Note: the PDK is modified. The flow below ran on ASAP7 with modified .lib files, in which the cells' delays, pin capacitances and power were randomly rescaled. The results are therefore not those of the original ASAP7. The other PDK files (.lef, .gds, wire RC) are unchanged.

--- src/rtl/pc_sequencer.sv ---
// Fetch-stage program counter: sequential, pseudo-direct jump,
// branch, and call/return through a small return-address stack.
//
// Ports:
//   CLK, Reset_n    clock (rising edge), async active-low reset
//   PCWrite, Op     execute Op at this edge when PCWrite=1
//   Cond, Target    branch condition, pre-shifted 14-bit target
//   PC, PCPlus2     current fetch address and its successor
//   Depth           valid return-stack entries
//   StackFull/Empty stack occupancy flags
//   StackErr        sticky overflow/underflow flag
module pc_sequencer #(
  parameter int PC_WIDTH = 16,
  parameter logic [PC_WIDTH-1:0] RESET_VECTOR = '0,
  parameter int STACK_DEPTH = 4
) (
  input  logic                CLK,
  input  logic                Reset_n,
  input  logic                PCWrite,
  input  logic [2:0]          Op,
  input  logic                Cond,
  input  logic [13:0]         Target,
  output logic [PC_WIDTH-1:0] PC,
  output logic [PC_WIDTH-1:0] PCPlus2,
  output logic [3:0]          Depth,
  output logic                StackFull,
  output logic                StackEmpty,
  output logic                StackErr
);

  localparam int SP_W = $clog2(STACK_DEPTH);
  localparam logic [3:0] FULL_D = 4'(STACK_DEPTH);

  typedef enum logic [2:0] {
    OP_NEXT   = 3'b000,
    OP_JUMP   = 3'b001,
    OP_CALL   = 3'b010,
    OP_RET    = 3'b011,
    OP_BRANCH = 3'b100
  } op_e;

  logic [PC_WIDTH-1:0] pcReg;
  logic [PC_WIDTH-1:0] pcNext;
  logic [PC_WIDTH-1:0] ja;
  logic [3:0]          depthReg;
  logic [3:0]          depthNext;
  logic                errReg;
  logic                errNext;
  logic                push;
  logic [SP_W-1:0]     pushIdx;
  logic [SP_W-1:0]     topIdx;
  logic [PC_WIDTH-1:0] stack [STACK_DEPTH];

  assign PCPlus2    = pcReg + PC_WIDTH'(2);
  assign StackFull  = (depthReg == FULL_D);
  assign StackEmpty = (depthReg == 4'd0);
  assign PC         = pcReg;
  assign Depth      = depthReg;
  assign StackErr   = errReg;

  // Target[0] is masked rather than dropped so the
  // jump address is always halfword aligned.
  assign ja = {pcReg[PC_WIDTH-1:14], Target[13:1],
               Target[0] & 1'b0};

  assign pushIdx = depthReg[SP_W-1:0];
  assign topIdx  = SP_W'(depthReg - 4'd1);

  always_comb begin
    pcNext    = pcReg;
    depthNext = depthReg;
    errNext   = errReg;
    push      = 1'b0;
    if (PCWrite) begin
      case (Op)
        OP_NEXT: pcNext = PCPlus2;
        OP_JUMP: pcNext = ja;
        OP_CALL: begin
          if (!StackFull) begin
            push      = 1'b1;
            depthNext = depthReg + 4'd1;
            pcNext    = ja;
          end else begin
            pcNext  = PCPlus2;
            errNext = 1'b1;
          end
        end
        OP_RET: begin
          if (!StackEmpty) begin
            depthNext = depthReg - 4'd1;
            pcNext    = stack[topIdx];
          end else begin
            pcNext  = PCPlus2;
            errNext = 1'b1;
          end
        end
        OP_BRANCH: pcNext = Cond ? ja : PCPlus2;
        default: ;
      endcase
    end
  end

  always_ff @(posedge CLK or negedge Reset_n) begin
    if (!Reset_n) begin
      pcReg    <= RESET_VECTOR;
      depthReg <= '0;
      errReg   <= 1'b0;
    end else begin
      pcReg    <= pcNext;
      depthReg <= depthNext;
      errReg   <= errNext;
    end
  end

  // Entries at or above Depth are dead, so the array
  // needs no reset.
  always_ff @(posedge CLK) begin
    if (push) stack[pushIdx] <= PCPlus2;
  end

endmodule

--- config.mk ---
export PLATFORM = asap7
export DESIGN_NAME = pc_sequencer
export DESIGN_NICKNAME = d
export VERILOG_FILES = /design/src/rtl/pc_sequencer.sv
export SDC_FILE = /design/constraint.sdc
export NUM_CORES = 1
export LEC_CHECK = 0
export BUFFER_PORTS_ARGS = -buffer_cell BUFx2_ASAP7_75t_R
export CAP_MARGIN = 5
export CELL_PAD_IN_SITES_DETAIL_PLACEMENT = 0
export CELL_PAD_IN_SITES_GLOBAL_PLACEMENT = 1
export CORE_MARGIN = 2
export CORE_UTILIZATION = 50
export CORNER = TC
export DETAILED_ROUTE_END_ITERATION = 6
export GPL_TIMING_DRIVEN = 1
export PLACE_DENSITY = 0.95
export SYNTH_ARGS = -nofsm -noshare
export SYNTH_HDL_FRONTEND = slang
export SYNTH_SLANG_ARGS = --single-unit
export TC_NLDM_LIB_FILES = /design/modified/asap7sc7p5t_AO_RVT_TT_nldm_211120.lib /design/modified/asap7sc7p5t_INVBUF_RVT_TT_nldm_220122.lib /design/modified/asap7sc7p5t_OA_RVT_TT_nldm_211120.lib /design/modified/asap7sc7p5t_SIMPLE_RVT_TT_nldm_211120.lib /design/modified/asap7sc7p5t_SEQ_RVT_TT_nldm_220123.lib
--- constraint.sdc ---
# times in ps, capacitances in fF
create_clock -name CLK -period 710 [get_ports CLK]
set_clock_uncertainty 10 [all_clocks]
set_input_delay 35.5 -clock CLK [delete_from_list [all_inputs] [get_ports CLK]]
set_output_delay 35.5 -clock CLK [all_outputs]
set_load 1 [all_outputs]
--- asap7_excerpts/config.mk ---
# Some lines of asap7/config.mk
# The design's config.mk overrides what is set with ?=.
export DONT_USE_CELLS          = *x1p*_ASAP7* *xp*_ASAP7*
export DONT_USE_CELLS          += SDF* ICG*
export PLACE_DENSITY ?= 0.60
export MIN_ROUTING_LAYER       ?= M2
export MIN_CLK_ROUTING_LAYER   ?= M4
export MAX_ROUTING_LAYER       ?= M7
--- asap7_excerpts/tech.lef ---
# Some lines of asap7/lef/asap7_tech_1x_201209.lef
LAYER M1
  TYPE ROUTING ;
  DIRECTION VERTICAL ;
  PITCH 0.036 ;
  WIDTH 0.018 ;
END M1
LAYER M2
  TYPE ROUTING ;
  DIRECTION HORIZONTAL ;
  WIDTH 0.018 ;
  PITCH 0.045 0.036 ;
END M2
LAYER M3
  TYPE ROUTING ;
  DIRECTION VERTICAL ;
  PITCH 0.036 ;
  WIDTH 0.018 ;
END M3
LAYER M4
  TYPE ROUTING ;
  DIRECTION HORIZONTAL ;
  PITCH 0.048 ;
  WIDTH 0.024 ;
END M4
LAYER M5
  TYPE ROUTING ;
  DIRECTION VERTICAL ;
  PITCH 0.048 ;
  WIDTH 0.024 ;
END M5
LAYER M6
  TYPE ROUTING ;
  DIRECTION HORIZONTAL ;
  PITCH 0.064 ;
  WIDTH 0.032 ;
END M6
LAYER M7
  TYPE ROUTING ;
  DIRECTION VERTICAL ;
  PITCH 0.064 ;
  WIDTH 0.032 ;
  TYPE ROUTING ;
  DIRECTION VERTICAL ;
END M7
# Some lines of asap7/lef/asap7sc7p5t_28_R_1x_220121a.lef
SITE asap7sc7p5t
  CLASS CORE ;
  SIZE 0.054 BY 0.270 ;
END asap7sc7p5t
--- asap7_excerpts/setRC.tcl ---
# Some lines of asap7/setRC.tcl
# kohm/um and fF/um, for estimates until the routed wires are extracted.
set_layer_rc -layer M2 -resistance 4.62311E-02 -capacitance 1.84542E-01
set_layer_rc -layer M3 -resistance 3.63251E-02 -capacitance 1.53955E-01
set_layer_rc -layer M4 -resistance 2.03083E-02 -capacitance 1.89434E-01
set_layer_rc -layer M5 -resistance 1.93005E-02 -capacitance 1.71593E-01
set_layer_rc -layer M6 -resistance 1.18619E-02 -capacitance 1.76146E-01
set_layer_rc -layer M7 -resistance 1.25311E-02 -capacitance 1.47030E-01
set_wire_rc -signal -resistance 3.23151E-02 -capacitance 1.73323E-01
set_wire_rc -clock -resistance 5.13971E-02 -capacitance 1.44549E-01
--- asap7_excerpts/modified/cells.lib ---
/* modified .lib: these are not the original PDK's values */
/* An excerpt, not the whole library; the values are the modified ones that the flow read. Cells:
   for some kinds of gate, the type with the most instances after synthesis of the first run. Some
   cells of the worst setup path after synthesis of the first run are included. Delay tables are
   given for some arcs of that path, cut to the rows and columns near its slews and loads. Of an
   arc's conditions, only those that set its delay on the path are kept. Further tables are
   examples, with their first few index points only. Units and nominal conditions, the same in each
   file, are given once. Everything else is left out. */
/* /design/modified/asap7sc7p5t_AO_RVT_TT_nldm_211120.lib (modified) */
library (asap7sc7p5t_AO_RVT_TT_nldm_211120) {
  delay_model : table_lookup;
  capacitive_load_unit (1,ff);
  leakage_power_unit : "1pW";
  time_unit : "1ps";
  voltage_unit : "1V";
  nom_voltage : 0.7;
  lu_table_template (delay_template_7x7_x1) {
    variable_1 : input_net_transition;
    variable_2 : total_output_net_capacitance;
  }
  power_lut_template (power_template_7x7_x1) {
    variable_1 : input_transition_time;
    variable_2 : total_output_net_capacitance;
  }
  cell (AO21x1_ASAP7_75t_R) {
    area : 0.08748;
    leakage_power () {
      value : 213.546;
    }
    pin (Y) {
      direction : output;
      function : "(A1 * A2) + (B)";
      internal_power () {
        related_pin : "B";
        when : "(!A1 * !A2)";
        rise_power (power_template_7x7_x1) {
          index_1 ("5, 10, 20");
          index_2 ("0.72, 1.44, 2.88");
          values ( \
            "0.130383, 0.135613, 0.139894", \
            "0.125016, 0.129951, 0.13439", \
            "0.119758, 0.123917, 0.129519" \
          );
        }
      }
    }
    pin (A1) {
      direction : input;
      capacitance : 0.417019;
      rise_capacitance : 0.417019;
      fall_capacitance : 0.410609;
    }
    pin (A2) {
      direction : input;
      capacitance : 0.427515;
      rise_capacitance : 0.427515;
      fall_capacitance : 0.427207;
    }
    pin (B) {
      direction : input;
      capacitance : 0.428053;
      rise_capacitance : 0.423382;
      fall_capacitance : 0.428053;
    }
  }
  cell (AO222x2_ASAP7_75t_R) {
    area : 0.17496;
    pin (Y) {
      direction : output;
      function : "(A1 * A2) + (B1 * B2) + (C1 * C2)";
      timing () {
        related_pin : "A1";
        timing_sense : positive_unate;
        timing_type : combinational;
        when : "(A2 * B1 * !B2 * C1 * !C2)";
        cell_fall (delay_template_7x7_x1) {
          index_1 ("20, 40");
          index_2 ("1.44, 2.88");
          values ( \
            "46.6186, 51.0912", \
            "50.5767, 55.0651" \
          );
        }
      }
    }
    pin (A1) {
      direction : input;
      capacitance : 0.410969;
      rise_capacitance : 0.405572;
      fall_capacitance : 0.410969;
    }
    pin (A2) {
      direction : input;
      capacitance : 0.385999;
      rise_capacitance : 0.385995;
      fall_capacitance : 0.385999;
    }
    pin (B1) {
      direction : input;
      capacitance : 0.408299;
      rise_capacitance : 0.403322;
      fall_capacitance : 0.408299;
    }
    pin (B2) {
      direction : input;
      capacitance : 0.374285;
      rise_capacitance : 0.374285;
      fall_capacitance : 0.373339;
    }
    pin (C1) {
      direction : input;
      capacitance : 0.441858;
      rise_capacitance : 0.441858;
      fall_capacitance : 0.441183;
    }
    pin (C2) {
      direction : input;
      capacitance : 0.40934;
      rise_capacitance : 0.40934;
      fall_capacitance : 0.403947;
    }
  }
}
/* /design/modified/asap7sc7p5t_INVBUF_RVT_TT_nldm_220122.lib (modified) */
library (asap7sc7p5t_INVBUF_RVT_TT_nldm_211120) {
  lu_table_template (delay_template_7x7_x1) {
    variable_1 : input_net_transition;
    variable_2 : total_output_net_capacitance;
  }
  power_lut_template (power_template_7x7_x1) {
    variable_1 : input_transition_time;
    variable_2 : total_output_net_capacitance;
  }
  cell (BUFx2_ASAP7_75t_R) {
    area : 0.0729;
    leakage_power () {
      value : 174.625;
    }
    pin (Y) {
      direction : output;
      function : "A";
      internal_power () {
        related_pin : "A";
        rise_power (power_template_7x7_x1) {
          index_1 ("5, 10");
          index_2 ("1.44, 2.88");
          values ( \
            "0.252, 0.264051", \
            "0.246715, 0.257765" \
          );
        }
      }
    }
    pin (A) {
      direction : input;
      capacitance : 0.406052;
      rise_capacitance : 0.406052;
      fall_capacitance : 0.406015;
    }
  }
  cell (BUFx3_ASAP7_75t_R) {
    area : 0.08748;
    pin (Y) {
      direction : output;
      function : "A";
      timing () {
        related_pin : "A";
        timing_sense : positive_unate;
        timing_type : combinational;
        cell_fall (delay_template_7x7_x1) {
          index_1 ("5, 10, 20, 40");
          index_2 ("1.44, 2.88, 5.76");
          values ( \
            "18.1371, 20.5647, 24.6617", \
            "19.9829, 22.4174, 26.5127", \
            "24.0045, 26.4177, 30.4904", \
            "30.7692, 33.3078, 37.5155" \
          );
        }
      }
    }
    pin (A) {
      direction : input;
      capacitance : 0.478488;
      rise_capacitance : 0.478488;
      fall_capacitance : 0.47847;
    }
  }
  cell (INVx1_ASAP7_75t_R) {
    area : 0.04374;
    leakage_power () {
      value : 93.6206;
    }
    pin (Y) {
      direction : output;
      function : "!A";
      timing () {
        related_pin : "A";
        timing_sense : negative_unate;
        timing_type : combinational;
        cell_rise (delay_template_7x7_x1) {
          index_1 ("5, 10");
          index_2 ("0.72, 1.44, 2.88");
          values ( \
            "9.11744, 12.9905, 20.5597", \
            "11.4832, 15.333, 22.853" \
          );
        }
      }
    }
    pin (A) {
      direction : input;
      capacitance : 0.526939;
      rise_capacitance : 0.526939;
      fall_capacitance : 0.5267;
    }
  }
}
/* /design/modified/asap7sc7p5t_OA_RVT_TT_nldm_211120.lib (modified) */
library (asap7sc7p5t_OA_RVT_TT_nldm_211120) {
  lu_table_template (delay_template_7x7_x1) {
    variable_1 : input_net_transition;
    variable_2 : total_output_net_capacitance;
  }
  cell (OA21x2_ASAP7_75t_R) {
    area : 0.10206;
    leakage_power () {
      value : 200.939;
    }
    pin (Y) {
      direction : output;
      function : "(A1 * B) + (A2 * B)";
      timing () {
        related_pin : "A2";
        timing_sense : positive_unate;
        timing_type : combinational;
        cell_fall (delay_template_7x7_x1) {
          index_1 ("10, 20");
          index_2 ("1.44, 2.88");
          values ( \
            "32.3955, 36.8647", \
            "36.4598, 40.9273" \
          );
        }
      }
    }
    pin (A1) {
      direction : input;
      capacitance : 0.388279;
      rise_capacitance : 0.383001;
      fall_capacitance : 0.388279;
    }
    pin (A2) {
      direction : input;
      capacitance : 0.409424;
      rise_capacitance : 0.408747;
      fall_capacitance : 0.409424;
    }
    pin (B) {
      direction : input;
      capacitance : 0.400858;
      rise_capacitance : 0.400858;
      fall_capacitance : 0.395578;
    }
  }
}
/* /design/modified/asap7sc7p5t_SIMPLE_RVT_TT_nldm_211120.lib (modified) */
library (asap7sc7p5t_SIMPLE_RVT_TT_nldm_211120) {
  lu_table_template (delay_template_7x7_x1) {
    variable_1 : input_net_transition;
    variable_2 : total_output_net_capacitance;
  }
  cell (AND4x1_ASAP7_75t_R) {
    area : 0.10206;
    leakage_power () {
      value : 141.877;
    }
    pin (Y) {
      direction : output;
      function : "(A * B * C * D)";
      timing () {
        related_pin : "A";
        timing_sense : positive_unate;
        timing_type : combinational;
        cell_rise (delay_template_7x7_x1) {
          index_1 ("5, 10, 20");
          index_2 ("0.72, 1.44");
          values ( \
            "33.8127, 39.1089", \
            "35.262, 40.6034", \
            "38.617, 43.9075" \
          );
        }
      }
    }
    pin (A) {
      direction : input;
      capacitance : 0.630297;
      rise_capacitance : 0.629071;
      fall_capacitance : 0.630297;
    }
    pin (B) {
      direction : input;
      capacitance : 0.585672;
      rise_capacitance : 0.585672;
      fall_capacitance : 0.573639;
    }
    pin (C) {
      direction : input;
      capacitance : 0.582262;
      rise_capacitance : 0.582262;
      fall_capacitance : 0.568255;
    }
    pin (D) {
      direction : input;
      capacitance : 0.601846;
      rise_capacitance : 0.601846;
      fall_capacitance : 0.58809;
    }
  }
  cell (NAND2x1_ASAP7_75t_R) {
    area : 0.08748;
    leakage_power () {
      value : 218.965;
    }
    pin (Y) {
      direction : output;
      function : "(!A) + (!B)";
      timing () {
        related_pin : "A";
        timing_sense : negative_unate;
        timing_type : combinational;
        cell_rise (delay_template_7x7_x1) {
          index_1 ("5, 10, 20");
          index_2 ("0.72, 1.44, 2.88");
          values ( \
            "9.54693, 12.274, 17.593", \
            "11.1251, 13.9417, 19.2429", \
            "14.4906, 17.2541, 22.6211" \
          );
        }
      }
    }
    pin (A) {
      direction : input;
      capacitance : 1.00999;
      rise_capacitance : 1.00999;
      fall_capacitance : 0.97305;
    }
    pin (B) {
      direction : input;
      capacitance : 1.01014;
      rise_capacitance : 1.00862;
      fall_capacitance : 1.01014;
    }
  }
  cell (NOR2x1_ASAP7_75t_R) {
    area : 0.08748;
    leakage_power () {
      value : 179.718;
    }
    pin (Y) {
      direction : output;
      function : "(!A * !B)";
      timing () {
        related_pin : "A";
        timing_sense : negative_unate;
        timing_type : combinational;
        cell_rise (delay_template_7x7_x1) {
          index_1 ("5, 10, 20");
          index_2 ("0.72, 1.44, 2.88");
          values ( \
            "13.9592, 18.179, 26.4922", \
            "16.2207, 20.4739, 28.8302", \
            "19.8113, 24.544, 32.9452" \
          );
        }
      }
    }
    pin (A) {
      direction : input;
      capacitance : 0.771047;
      rise_capacitance : 0.742082;
      fall_capacitance : 0.771047;
    }
    pin (B) {
      direction : input;
      capacitance : 0.783229;
      rise_capacitance : 0.783229;
      fall_capacitance : 0.781327;
    }
  }
  cell (OR2x2_ASAP7_75t_R) {
    area : 0.08748;
    leakage_power () {
      value : 253.814;
    }
    pin (Y) {
      direction : output;
      function : "(A) + (B)";
    }
    pin (A) {
      direction : input;
      capacitance : 0.364836;
      rise_capacitance : 0.35673;
      fall_capacitance : 0.364836;
    }
    pin (B) {
      direction : input;
      capacitance : 0.37495;
      rise_capacitance : 0.37495;
      fall_capacitance : 0.374082;
    }
  }
  cell (OR4x1_ASAP7_75t_R) {
    area : 0.10206;
    pin (Y) {
      direction : output;
      function : "(A) + (B) + (C) + (D)";
      timing () {
        related_pin : "A";
        timing_sense : positive_unate;
        timing_type : combinational;
        cell_fall (delay_template_7x7_x1) {
          index_1 ("5, 10, 20, 40");
          index_2 ("0.72, 1.44, 2.88, 5.76");
          values ( \
            "28.2652, 31.8993, 37.7542, 47.5855", \
            "28.9645, 32.5865, 38.47, 48.2902", \
            "31.0384, 34.6684, 40.5286, 50.3595", \
            "36.1404, 39.7447, 45.559, 55.3977" \
          );
        }
      }
    }
    pin (A) {
      direction : input;
      capacitance : 0.429246;
      rise_capacitance : 0.429246;
      fall_capacitance : 0.426599;
    }
    pin (B) {
      direction : input;
      capacitance : 0.397336;
      rise_capacitance : 0.389573;
      fall_capacitance : 0.397336;
    }
    pin (C) {
      direction : input;
      capacitance : 0.394399;
      rise_capacitance : 0.386661;
      fall_capacitance : 0.394399;
    }
    pin (D) {
      direction : input;
      capacitance : 0.408407;
      rise_capacitance : 0.39945;
      fall_capacitance : 0.408407;
    }
  }
  cell (TIEHIx1_ASAP7_75t_R) {
    area : 0.04374;
    leakage_power () {
      value : 1.32402;
    }
    pin (H) {
      direction : output;
      function : "1";
    }
  }
  cell (XNOR2x1_ASAP7_75t_R) {
    area : 0.17496;
    pin (Y) {
      direction : output;
      function : "(A * B) + (!A * !B)";
      timing () {
        related_pin : "B";
        timing_sense : positive_unate;
        timing_type : combinational;
        when : "A";
        cell_fall (delay_template_7x7_x1) {
          index_1 ("10, 20, 40");
          index_2 ("2.88, 5.76, 11.52");
          values ( \
            "31.5273, 41.7313, 61.6741", \
            "35.7766, 45.9917, 65.9446", \
            "42.9589, 53.1716, 73.1827" \
          );
        }
      }
    }
    pin (A) {
      direction : input;
      capacitance : 1.0485;
      rise_capacitance : 1.02559;
      fall_capacitance : 1.0485;
    }
    pin (B) {
      direction : input;
      capacitance : 1.04628;
      rise_capacitance : 1.03875;
      fall_capacitance : 1.04628;
    }
  }
  cell (XNOR2x2_ASAP7_75t_R) {
    area : 0.16038;
    leakage_power () {
      value : 463.613;
    }
    pin (Y) {
      direction : output;
      function : "(A * B) + (!A * !B)";
    }
    pin (A) {
      direction : input;
      capacitance : 0.671132;
      rise_capacitance : 0.668191;
      fall_capacitance : 0.671132;
    }
    pin (B) {
      direction : input;
      capacitance : 0.64884;
      rise_capacitance : 0.64884;
      fall_capacitance : 0.576681;
    }
  }
}
/* /design/modified/asap7sc7p5t_SEQ_RVT_TT_nldm_220123.lib (modified) */
library (asap7sc7p5t_SEQ_RVT_TT_nldm_220123) {
  lu_table_template (delay_template_7x7) {
    variable_1 : input_net_transition;
    variable_2 : total_output_net_capacitance;
  }
  power_lut_template (passive_power_template_7x1) {
    variable_1 : input_transition_time;
  }
  cell (DFFASRHQNx1_ASAP7_75t_R) {
    area : 0.37908;
    pin (QN) {
      direction : output;
      function : "IQN";
      timing () {
        related_pin : "CLK";
        timing_sense : non_unate;
        timing_type : rising_edge;
        cell_fall (delay_template_7x7) {
          index_1 ("5, 10");
          index_2 ("1.44, 2.88");
          values ( \
            "70.3409, 81.3315", \
            "72.4281, 83.4239" \
          );
        }
      }
    }
    pin (CLK) {
      direction : input;
      capacitance : 0.337916;
      rise_capacitance : 0.337916;
      fall_capacitance : 0.3366;
    }
    pin (D) {
      direction : input;
      capacitance : 0.410026;
      rise_capacitance : 0.410026;
      fall_capacitance : 0.407891;
    }
    pin (RESETN) {
      direction : input;
      capacitance : 0.540047;
      rise_capacitance : 0.540047;
      fall_capacitance : 0.538247;
    }
    pin (SETN) {
      direction : input;
      capacitance : 0.787999;
      rise_capacitance : 0.786385;
      fall_capacitance : 0.787999;
    }
    ff (IQN,IQNN) {
      clear : "!SETN";
      clocked_on : "CLK";
      next_state : "!D";
      preset : "!RESETN";
    }
  }
  cell (DFFHQNx1_ASAP7_75t_R) {
    area : 0.2916;
    leakage_power () {
      value : 498.529;
    }
    pin (QN) {
      direction : output;
      function : "IQN";
    }
    pin (CLK) {
      direction : input;
      capacitance : 0.346557;
      rise_capacitance : 0.346361;
      fall_capacitance : 0.346557;
      internal_power () {
        when : "(!D * !QN)";
        fall_power (passive_power_template_7x1) {
          index_1 ("5, 10, 20");
          values ( \
            "0.74025, 0.735822, 0.728213" \
          );
        }
      }
    }
    pin (D) {
      direction : input;
      capacitance : 0.40794;
      rise_capacitance : 0.40794;
      fall_capacitance : 0.405665;
    }
    ff (IQN,IQNN) {
      clocked_on : "CLK";
      next_state : "!D";
    }
  }
}
Results with the modified .lib:
**Use of the excerpt's cells after synthesis of the first run**

Cells by type:

| cell | count | area of all instances (um2) |
|---|---|---|
| BUFx2 | 109 | 7.946 |
| AO21x1 | 91 | 7.961 |
| DFFHQNx1 | 64 | 18.662 |
| NOR2x1 | 58 | 5.074 |
| INVx1 | 54 | 2.362 |
| NAND2x1 | 30 | 2.624 |
| OA21x2 | 27 | 2.756 |
| DFFASRHQNx1 | 21 | 7.961 |
| OR2x2 | 14 | 1.225 |
| AO222x2 | 13 | 2.274 |
| XNOR2x2 | 12 | 1.925 |
| BUFx3 | 9 | 0.787 |
| OR4x1 | 8 | 0.816 |
| AND4x1 | 7 | 0.714 |
| XNOR2x1 | 3 | 0.525 |
| TIEHIx1 | 1 | 0.044 |
| types not in the excerpt (13) | 65 | 7.013 |
| all cells | 586 | 70.669 |

**Worst setup path after synthesis of the first run, arc by arc**

OpenSTA, ideal clock, no wires.

- Path type: register -> register
- Clock arrival at the launching flip-flop: 0.0 ps

Arcs:

| cell | pins | edges | slew at the input (ps) | load capacitance (fF) | arc delay (ps) |
|---|---|---|---|---|---|
| DFFASRHQNx1 | CLK->QN | rise->fall | 0.0 | 1.91 | 71.9 |
| BUFx6f | A->Y | fall->fall | 37.7 | 3.28 | 29.3 |
| OR4x1 | A->Y | fall->fall | 10.4 | 2.05 | 35.2 |
| OR4x1 | D->Y | fall->fall | 20.8 | 0.48 | 34.1 |
| BUFx3 | A->Y | fall->fall | 11.2 | 3.61 | 24.0 |
| OR4x1 | D->Y | fall->fall | 14.0 | 1.05 | 35.8 |
| XNOR2x1 | B->Y | fall->fall | 14.9 | 3.05 | 34.2 |
| AO222x2 | A1->Y | fall->fall | 32.7 | 0.41 | 45.9 |
| OA21x2 | A2->Y | fall->fall | 12.3 | 0.48 | 30.3 |
| BUFx3 | A->Y | fall->fall | 10.5 | 0.41 | 18.4 |

- Arrival: 359.2 ps
- Required time: 690.6 ps
- Path slack: 331.4 ps

Results with the modified .lib:
==> results of run 1 <==
==> logic make-up after synthesis <==
logic type	count (synthesis)
simple gates	141
xor+xnor	15
compound gates	169
other cells	1
buf+inv	175
flops	85
==> power groups by stage <==
| stage | sequential, uW | combinational [uW] | clock [uW] |
|---|---|---|---|
| 6_report | 376 | 398 | 107 |
| 4_1_cts | 377 | 400 | 108 |
| 5_1_grt | 381 | 419 | 112 |
| 2_1_floorplan | 377 | 430 | 0 |
| 3_5_place_dp | 385 | 398 | 0 |
| 3_3_place_gp | 383 | 394 | 0 |
==> timing repair <==
| item | in CTS | in global routing |
|---|---|---|
| hold buffers | 3 | 0 |
| setup buffers | 0 | 0 |
| hold endpoints to repair | 21 | 0 |
| endpoints found under the setup margin | 0 | 0 |
==> worst paths after layout <==
path / startpoint / endpoint
worst max-delay path: Depth[0] / stack[3][2]
worst min-delay path: Target[10] / PC[10]
worst max register to register: Depth[0] / stack[3][2]
worst min register to register: StackErr / StackErr
max in group asynchronous: Reset_n / PC[6]
min in group asynchronous: Reset_n / Depth[1]
==> metrics by stage <==
step	util [%]	total power, uW
finish	52.5	882
global route	52.5	911
CTS	52.5	885
detailed placement	50.9	783
global placement	50.9	777
floorplan	-	807
==> registers in the layout (all words and copies together) (netlist names) <==
register and count:
StackErr 1, PC 16, Depth 4, stack 64
==> worst register-to-register path, stage delays in order (launching register included) <==
cell and delay [ps]:
DFFASRHQNx1_ASAP7_75t_R 74, INVx1_ASAP7_75t_R 80, OR4x2_ASAP7_75t_R 43, AND4x1_ASAP7_75t_R 57, AND4x1_ASAP7_75t_R 113, BUFx3_ASAP7_75t_R 64, OA21x2_ASAP7_75t_R 40
==> per-layer routing <==
metal / vias up / track usage, % / routed length [um]
M5: 0 / 2.16 / 50
M6: 0 / 0 / 0
M7: - / 0 / 0
M2: 2445 / 14.8 / 497
M4: 46 / 1.37 / 146
M3: 264 / 13.0 / 645
M1: 1798 / - / -
==> area by class of cell <==
class                      instances  area (um^2)
tap                               86         2.51
inverter                          56         2.49
clock buffer                      13         1.75
timing repair buffer              67         4.97
clock inverter                     3        0.233
sequential                        85         26.6
tie                               21        0.919
multi-input combinational        325         32.6
fill                             687         65.2
==> cell usage in the layout (no fill, tap or decap), types with 2 or more instances in the layout <==
cell type / n
INVx3_ASAP7_75t_R: 3
AO21x1_ASAP7_75t_R: 91
NOR2x1_ASAP7_75t_R: 58
BUFx2_ASAP7_75t_R: 62
OA211x2_ASAP7_75t_R: 17
XNOR2x2_ASAP7_75t_R: 12
AND3x1_ASAP7_75t_R: 6
BUFx16f_ASAP7_75t_R: 2
TIEHIx1_ASAP7_75t_R: 21
OR2x2_ASAP7_75t_R: 14
DFFASRHQNx1_ASAP7_75t_R: 21
AND2x2_ASAP7_75t_R: 6
OR3x1_ASAP7_75t_R: 9
XNOR2x1_ASAP7_75t_R: 3
DFFHQNx1_ASAP7_75t_R: 64
OAI21x1_ASAP7_75t_R: 17
BUFx4_ASAP7_75t_R: 9
INVx1_ASAP7_75t_R: 54
AO222x2_ASAP7_75t_R: 13
NAND2x1_ASAP7_75t_R: 30
AND4x1_ASAP7_75t_R: 7
AO22x1_ASAP7_75t_R: 2
OA21x2_ASAP7_75t_R: 27
OR4x1_ASAP7_75t_R: 8
BUFx3_ASAP7_75t_R: 6
AO32x1_ASAP7_75t_R: 2
==> results.md, run 1 <==
* Hold slack at 8.18 ps
* Startpoint type of the worst setup path: register
* Number of buffer and inverter instances along the worst setup path at 2
* Synthesized-area fraction occupied by xor and xnor cells at 3.47%
* Switching fraction of total power at 25.3%
* Worst setup slack before clock tree synthesis at 214 ps
* Yosys top cell area share at 26.4%
* Vertical die dimension at 15.9 um
* Share of final-layout standard cells stronger than drive strength 1 at 30.7%
* Portion of total power attributed to combinational logic at 45.2%
* Required time of the worst setup path at 752 ps
* Finished Layout Cells at 656
* Worst Path Arrival at 537 ps
* Max Cap Violations at 0
* Final setup violation count at 0
* Max stage delay on crit path at 113 ps
* Number of synthesis warnings at 1
* P_leak at 0.0959 uW
* Most instantiated library cell after synthesis: BUFx2_ASAP7_75t_R
* Post-DRT Antenna Nets at 0
* Via count of the first global-routing pass at 4207
* Std-Cell Rows at 43
* Instance area after placement at 69.9 um^2
* Number of register bits inferred by synthesis at 85
* Class of the tightest hold or removal check: input pin to register
* Via-to-Cell Ratio at 6.94
* CP max stage cell: AND4x1_ASAP7_75t_R
* Clock input transition at the sequential cells of the worst setup and hold paths at 24 ps
* Power per standard cell area at 12200 nW/um^2
* Reg2reg setup slack at 216 ps
* Top cell family by delay on the critical path: simple AND/OR/NAND/NOR gates
* Number of vias after detailed routing at 4553
* Area leader, netlist: DFFHQNx1_ASAP7_75t_R
* Detailed-route wire length per cell at 2.04 um
* Routed WL at 1340 um
* Async set or reset register ratio after synthesis at 24.7%
* RSZ-0062 raised after global routing: false
* Fraction of the mapped netlist area in compound gates at 24.7%
* Top post-synthesis cells by area: DFFHQNx1_ASAP7_75t_R (26%), AO21x1_ASAP7_75t_R (11%), DFFASRHQNx1_ASAP7_75t_R (11%)
* Highest net fanout along the worst path at 21
* Detailed Place HPWL at 971 um
* Kind of end point of the critical path: register
* Combinational family with the most area after synthesis: compound AO/OA/AOI/OAI gates
* Switching pwr at 223 uW
* Global-route total usage across every layer at 6.45%
* CTS root buffer: BUFx4_ASAP7_75t_R
* Clock Sinks at 85
* Count of boundary I/O pins at 60
* DRT iter0 DRCs at 83
* Most frequently used flop master after synthesis: DFFHQNx1_ASAP7_75t_R
* Number of distinct library cells after synthesis at 29
* Max clock buf depth at 2
* Final antenna diode count at 0
* Layout-stage area growth over the synthesis result at 2.06%
* Critical Path Most Common Cell: AND4x1_ASAP7_75t_R
* Quantity of I/O buffers inserted on ports at 58
* Insertion delay to the later sink of the worst-skew pair at 66 ps
* Stages on worst setup path at 6
* Total negative slack at 0 ps
* Post-CTS sizing at 0
* Period Utilization, post-route at 69.6%
* DIE WIDTH at 15.9 um
* Cell count after synthesis at 586
* First-pass GRT wire length at 2110 um
* Instance count along the most critical hold path at 3
* Setup WS post-layout at 216 ps
* Maximum number of pins on one net before global-route repair at 60
* Nets@finish at 586
* Sequential cell area fraction in the yosys report at 37.7%
* Worst-path cell chain: INVx1, OR4x2, AND4x1, AND4x1, BUFx3, OA21x2
* Largest voltage drop on the vdd net at 0.00366 V
* Grt total ovfl at 0
* Combined area of all synthesized cells at 70.7 um^2
* Num CTS Buffers at 9
* Effective utilization at floorplan at 51.5%
* Clock network power share at 12.2%
* CORE AREA at 137 um^2
* Max H-tree Level at 3
* Clock tree from TritonCTS: done
* Flop pwr share at 42.7%
* Run status: finished clean
* Final Slew Violations at 0
* Clock period minus worst slack at 494 ps
* Hold Vio Cnt, Final at 0
* Transition time at the pin with the least slew margin at 168 ps
* Area share of fa/ha/maj cells after synthesis at 0%
* Final routed DRC violation total at 0
* Area fraction in and, or, nand and nor cells after synthesis at 18.0%
* Routability congestion estimate from global placement at 0.557
* F_max at 2.02 GHz
* # placed instances at 637
* Length in cells of the worst reg-to-reg path at 6
* Kind of critical path: register to register
* First-pass detailed-route iteration total at 6
* Non-Filler Cell Area, Final at 72.1 um^2
* Syn avg cell area at 0.121 um^2
* Internal power component at 659 uW
* Leading post-synthesis cells by instance count: BUFx2_ASAP7_75t_R (109), AO21x1_ASAP7_75t_R (91), DFFHQNx1_ASAP7_75t_R (64), NOR2x1_ASAP7_75t_R (58), INVx1_ASAP7_75t_R (54)
* Slew Limit Headroom at 47.5%
* Die Area at 252 um^2
Note: power is estimated with default switching activity, not from simulation.
==> run 2: changes to the inputs <==
ABC_AREA = 1   (was default)
CORE_UTILIZATION = 47   (was 50)
PLACE_DENSITY = 0.92   (was 0.95)
clock period = 462 ps   (was 710 ps; I/O delays follow)
Results with the modified .lib:
==> results.md, run 2 <==
* RSZ-0062 raised after global routing: false
* Number of distinct library cells after synthesis at 31
* Insertion delay to the later sink of the worst-skew pair at 67 ps
* Maximum number of pins on one net before global-route repair at 23
* Number of register bits inferred by synthesis at 85
* Effective utilization at floorplan at 48.3%
* Clock period minus worst slack at 412 ps
* Final setup violation count at 0
* Routed WL at 1550 um
* Share of final-layout standard cells stronger than drive strength 1 at 34.0%
* P_leak at 0.115 uW
* Std-Cell Rows at 46
* Vertical die dimension at 16.7 um
* Power per standard cell area at 14700 nW/um^2
* Worst reg2reg path startpoint: Depth[0]
* Startpoint type of the worst setup path: register
* CORE AREA at 156 um^2
* Kind of critical path: register to output pin
* Num CTS Buffers at 9
* Run status: finished clean
* Transition time at the pin with the least slew margin at 163 ps
* Worst Path Arrival at 379 ps
* Via-to-Cell Ratio at 6.60
* Top cell family by delay on the critical path: simple AND/OR/NAND/NOR gates
* Instance area after placement at 76.0 um^2
* Post-DRT Antenna Nets at 0
* Final antenna diode count at 0
* Reg2reg setup slack at 64 ps
* Max Cap Violations at 0
* Nets@finish at 692
* Non-Filler Cell Area, Final at 80.5 um^2
* Final Slew Violations at 0
* Combined area of all synthesized cells at 75.5 um^2
* Worst-path cell chain: NOR2x1, NAND2x1, NOR2x1, NAND3x1, OAI21x1, NAND2x1, INVx1, BUFx2
* Clock Sinks at 85
* Finished Layout Cells at 768
* Kind of end point of the critical path: output pin
* DIE WIDTH at 16.7 um
* DRT iter0 DRCs at 59
* Largest Register: stack
* Number of flip-flops under the largest register name at 64
* Period Utilization, post-route at 89.3%
* Area leader, netlist: DFFHQNx1_ASAP7_75t_R
* First-pass GRT wire length at 2470 um
* Most frequent standard cell in the layout excluding fill and tap cells: BUFx2_ASAP7_75t_R
* Max stage delay on crit path at 99 ps
* Top post-synthesis cells by area: DFFHQNx1_ASAP7_75t_R (25%), DFFASRHQNx1_ASAP7_75t_R (11%), AND2x2_ASAP7_75t_R (6.9%)
* Grt total ovfl at 0
* Highest net fanout along the worst path at 5
* CP max stage cell: DFFASRHQNx1_ASAP7_75t_R
* Syn avg cell area at 0.122 um^2
* FF-to-FF End: PC[5]
* Layout-stage area growth over the synthesis result at 6.64%
* Count of boundary I/O pins at 60
* Class of the tightest hold or removal check: input pin to register
* Clock input transition at the sequential cells of the worst setup and hold paths at 25 ps
* Die Area at 278 um^2
* Most instantiated library cell after synthesis: INVx1_ASAP7_75t_R
* Routability congestion estimate from global placement at 0.577
* Total negative slack at 0 ps
* Max H-tree Level at 3
* Yosys top cell area share at 24.7%
* Final core utilization at 51.5%
* Detailed-route wire length per cell at 2.02 um
* Number of buffer and inverter instances along the worst setup path at 2
* Number of setup buffers added after CTS at 0
* Required time of the worst setup path at 429 ps
* Length in cells of the worst reg-to-reg path at 9
* Commonest cells after routing, fill and taps aside: BUFx2_ASAP7_75t_R (97), INVx1_ASAP7_75t_R (91), DFFHQNx1_ASAP7_75t_R (64), AND2x2_ASAP7_75t_R (60), AO21x1_ASAP7_75t_R (60)
* Min-Delay Startpoint: PCWrite
* Global-route total usage across every layer at 6.89%
* Number of vias after detailed routing at 5065
* Quantity of I/O buffers inserted on ports at 58
* Most frequently used flop master after synthesis: DFFHQNx1_ASAP7_75t_R
* Clock tree from TritonCTS: done
* CTS root buffer: BUFx4_ASAP7_75t_R
* Via count of the first global-routing pass at 4763
* Sequential cell area fraction in the yosys report at 35.3%
* First-pass detailed-route iteration total at 3
* F_max at 2.42 GHz
* Cell count after synthesis at 620
* Detailed Place HPWL at 1100 um
* Slew Limit Headroom at 49.0%
* Leading post-synthesis cells by instance count: INVx1_ASAP7_75t_R (91), DFFHQNx1_ASAP7_75t_R (64), AND2x2_ASAP7_75t_R (60), AO21x1_ASAP7_75t_R (60), BUFx2_ASAP7_75t_R (41)
* Instance count along the most critical hold path at 4
* Max clock buf depth at 2
* Number of synthesis warnings at 1
* Async set or reset register ratio after synthesis at 24.7%
* Destination of the worst hold path: PC[2]
* # placed instances at 714
* Largest voltage drop on the vdd net at 0.00337 V
* Final routed DRC violation total at 0
* Hold Vio Cnt, Final at 0
==> run 2: changes by cell type in the layout (fill, tap and decap cells not counted), moves of 12 or more <==
cell                 previous run  this run
OA211x2_ASAP7_75t_R            17         0
AO222x2_ASAP7_75t_R            13         0
BUFx2_ASAP7_75t_R              62        97
AOI22x1_ASAP7_75t_R             0        16
AND2x2_ASAP7_75t_R              6        60
AO21x1_ASAP7_75t_R             91        60
XNOR2x2_ASAP7_75t_R            12         0
INVx1_ASAP7_75t_R              54        91
OA21x2_ASAP7_75t_R             27        11
INVx2_ASAP7_75t_R               1        14
NOR2x1_ASAP7_75t_R             58        39
AOI21x1_ASAP7_75t_R             0        37
XOR2x2_ASAP7_75t_R              0        14
AO22x1_ASAP7_75t_R              2        16
==> run 2: through the flow <==
stage	total power (uW)	hold WS [ps]	setup slack [ps]
after global placement	1020	24.3	81.3
after floorplan	1060	-12.5	148
final	1180	2.20	49.6
after global routing	1220	0.358	33.4
after CTS	1180	0.467	51.4
after detailed placement	1030	24.8	76.1
==> run 2: report_power, final <==
part / leakage [uW] / switching (uW) / internal [uW]
sequential: 0.0397 / 42.2 / 462
combinational: 0.0723 / 218 / 305
clock: 0.00293 / 60.0 / 92.9
total: 0.115 / 321 / 860
==> run 2: cells by family (layout without fill, tap and decap cells) <==
| family | count (synthesis) | after routing | synth area share, % |
|---|---|---|---|
| xor+xnor | 14 | 14 | 2.97 |
| buf+inv | 189 | 225 | 17.2 |
| simple gates | 175 | 175 | 21.7 |
| other cells | 1 | 21 | 0.0579 |
| flops | 85 | 85 | 35.3 |
| compound gates | 156 | 156 | 22.8 |
==> run 2: timing repair <==
item / CTS / global route
hold endpoints to repair: 34 / 0
resized for setup: 0 / 0
hold buffers: 38 / 0
==> run 2: per-layer routing <==
metal / routed length, um / part of all wire, % / global-route usage (%)
M2: 579 / 37 / 14.9
M3: 776 / 50 / 14.3
M4: 145 / 9.4 / 1.96
M5: 47 / 3.0 / 2.08
M6: 0 / 0 / 0
M7: 0 / 0 / 0
==> run 2: final cells by class <==
class                   instances  area, um^2
multi-input cells             345        35.9
flip-flops and latches         85        26.6
inverters                     105        4.86
clock inverters                 3       0.190
well taps                      92        2.68
repair buffers                104        7.81
tie cells                      21       0.919
fillers                       817        75.7
clock buffers                  13        1.60
==> run 2: tightest hold or removal path: stages <==
cell and delay (ps):
BUFx2_ASAP7_75t_R 17, OAI21x1_ASAP7_75t_R 29, AOI21x1_ASAP7_75t_R 17, AOI21x1_ASAP7_75t_R 10
==> run 2: how the worst max path moves through the flow <==
| stage | startpoint | to | depth (start not counted) |
|---|---|---|---|
| after floorplan | Depth[0] | stack[1][13] | 10 |
| after global placement | Depth[0] | stack[0][3] | 6 |
| after detailed placement | Depth[0] | stack[0][3] | 6 |
| after CTS | PC[4] | PCPlus2[15] | 8 |
| after global routing | PC[4] | PCPlus2[15] | 8 |
| final | PC[4] | PCPlus2[15] | 8 |
==> run 3: changes to the inputs <==
PLACE_DENSITY = default   (was 0.92)
PLACE_DENSITY_LB_ADDON = 0.25   (was default)
Results with the modified .lib:
==> results.md, run 3 (synthesis results as in run 2) <==
* Run status: finished clean
* Finished Layout Cells at 769
* Kind of end point of the critical path: output pin
* Insertion delay to the later sink of the worst-skew pair at 67 ps
* Clock Sinks at 85
* Most frequent standard cell in the layout excluding fill and tap cells: BUFx2_ASAP7_75t_R
* Detailed Place HPWL at 1120 um
* Final antenna diode count at 0
* Max H-tree Level at 3
* Final routed DRC violation total at 0
* Final setup violation count at 0
* Largest Register: stack
* Largest voltage drop on the vdd net at 0.00294 V
* CTS root buffer: BUFx4_ASAP7_75t_R
* Worst setup slack before clock tree synthesis at 80.4 ps
* Effective utilization at floorplan at 48.3%
* Worst Path Arrival at 385 ps
* # placed instances at 715
* Grt total ovfl at 0
* Vertical die dimension at 16.7 um
* Nets@finish at 694
* Count of boundary I/O pins at 60
* Post-CTS sizing at 0
* First-pass detailed-route iteration total at 4
* Power per standard cell area at 14500 nW/um^2
* Routability congestion estimate from global placement at 0.553
* Hold Vio Cnt, Final at 0
* First-pass GRT wire length at 2520 um
* Number of flip-flops under the largest register name at 64
* Min-Delay Startpoint: Target[13]
* RSZ-0062 raised after global routing: false
* Reg2reg setup slack at 75 ps
* Clock tree from TritonCTS: done
* Num CTS Buffers at 9
* Worst reg2reg path startpoint: Depth[1]
* Global-route total usage across every layer at 7.15%
* Period Utilization, post-route at 90.4%
* Routed WL at 1610 um
* DRT iter0 DRCs at 74
* Commonest cells after routing, fill and taps aside: BUFx2_ASAP7_75t_R (100), INVx1_ASAP7_75t_R (91), DFFHQNx1_ASAP7_75t_R (64), AND2x2_ASAP7_75t_R (60), AO21x1_ASAP7_75t_R (60)
* F_max at 2.39 GHz
* Post-DRT Antenna Nets at 0
* Length in cells of the worst reg-to-reg path at 9
* Required time of the worst setup path at 429 ps
* Std-Cell Rows at 46
* P_leak at 0.114 uW
* Slew Limit Headroom at 31.2%
* Max Cap Violations at 0
* Highest net fanout along the worst path at 5
* Instance count along the most critical hold path at 6
* Clock period minus worst slack at 418 ps
* Final core utilization at 51.3%
* Kind of critical path: register to output pin
* Startpoint type of the worst setup path: register
* Transition time at the pin with the least slew margin at 220 ps
* Via-to-Cell Ratio at 6.44
* Combined area of the multi-input logic cells at 35.9 um^2
* M3 GRT Util at 14.9%
* Layout-stage area growth over the synthesis result at 6.24%
* Setup WS post-layout at 44.3 ps
* Final Slew Violations at 0
* Class of the tightest hold or removal check: input pin to register
* Global routing M2 resource utilization at 15.9%
* Number of vias after detailed routing at 4955
* Top Usage Layer GRT: M2
* FF-to-FF End: PC[5]
* Via count of the first global-routing pass at 4744
* Combined flip-flop and latch cell area at 26.6 um^2
* Max clock buf depth at 2
* DIE WIDTH at 16.7 um
* Detailed-route wire length per cell at 2.10 um
* Destination of the worst hold path: PC[13]
* Share of final-layout standard cells stronger than drive strength 1 at 34.1%
* Layout fillers at 838
* Clock input transition at the sequential cells of the worst setup and hold paths at 24 ps
* Quantity of I/O buffers inserted on ports at 58
* Maximum number of pins on one net before global-route repair at 23
* M4 Track Usage GR at 1.51%
* Total negative slack at 0 ps
* Die Area at 278 um^2
* CORE AREA at 156 um^2
[run 3: how the worst max path moves through the flow]
stage	from	end	slack [ps]
finish	PC[4]	PCPlus2[14]	44
global route	PC[4]	PCPlus2[14]	25
CTS	PC[4]	PCPlus2[15]	44
detailed placement	Depth[1]	stack[2][14]	80
global placement	Depth[1]	stack[1][15]	85
floorplan	Depth[0]	stack[1][13]	148
[run 3: layout make-up]
type                            count  area share [%]
Clock buffer                       13            1.64
Clock inverter                      2           0.164
Inverter                          105            6.05
Multi-Input combinational cell    345            44.7
Sequential cell                    85            33.2
Tap cell                           92            3.34
Tie cell                           21            1.14
Timing Repair Buffer              106            9.79
[run 3: timing repair]
item | CTS | global route
hold buffers | 39 | 0
setup buffers | 0 | 0
endpoints found under the hold margin | 34 | 0
[run 3: critical path: stages, from the launching register on]
cell and delay (ps):
DFFASRHQNx1_ASAP7_75t_R 100, NOR2x1_ASAP7_75t_R 38, NAND2x1_ASAP7_75t_R 25, NOR2x1_ASAP7_75t_R 25, NAND3x1_ASAP7_75t_R 24, OAI21x1_ASAP7_75t_R 26, NAND2x1_ASAP7_75t_R 35, INVx1_ASAP7_75t_R 16
BUFx2_ASAP7_75t_R 25
[run 3: routing by layer]
metal	vias to the layer above	wire length (um)
M1	1981	-
M2	2720	657
M3	204	805
M4	50	101
M5	0	46
M6	0	0
M7	-	0
[run 3: power breakdown]
part / leakage (uW) / switching [uW] / internal [uW] / total, uW
registers: 0.0397 / 39.8 / 462 / 502
logic: 0.0722 / 220 / 307 / 528
clock network: 0.00218 / 59.7 / 71.7 / 131
total: 0.114 / 320 / 842 / 1160
[run 3: through the flow]
stage / hold WS [ps] / power [uW] / cell area [um^2]
global placement: 24.8 / 1030 / 75.9
detailed placement: 25.5 / 1030 / 75.9
finish: 1.15 / 1160 / 80.2
CTS: 0.643 / 1170 / 80.2
floorplan: -12.5 / 1060 / 76.4
global route: 1.47 / 1200 / 80.2
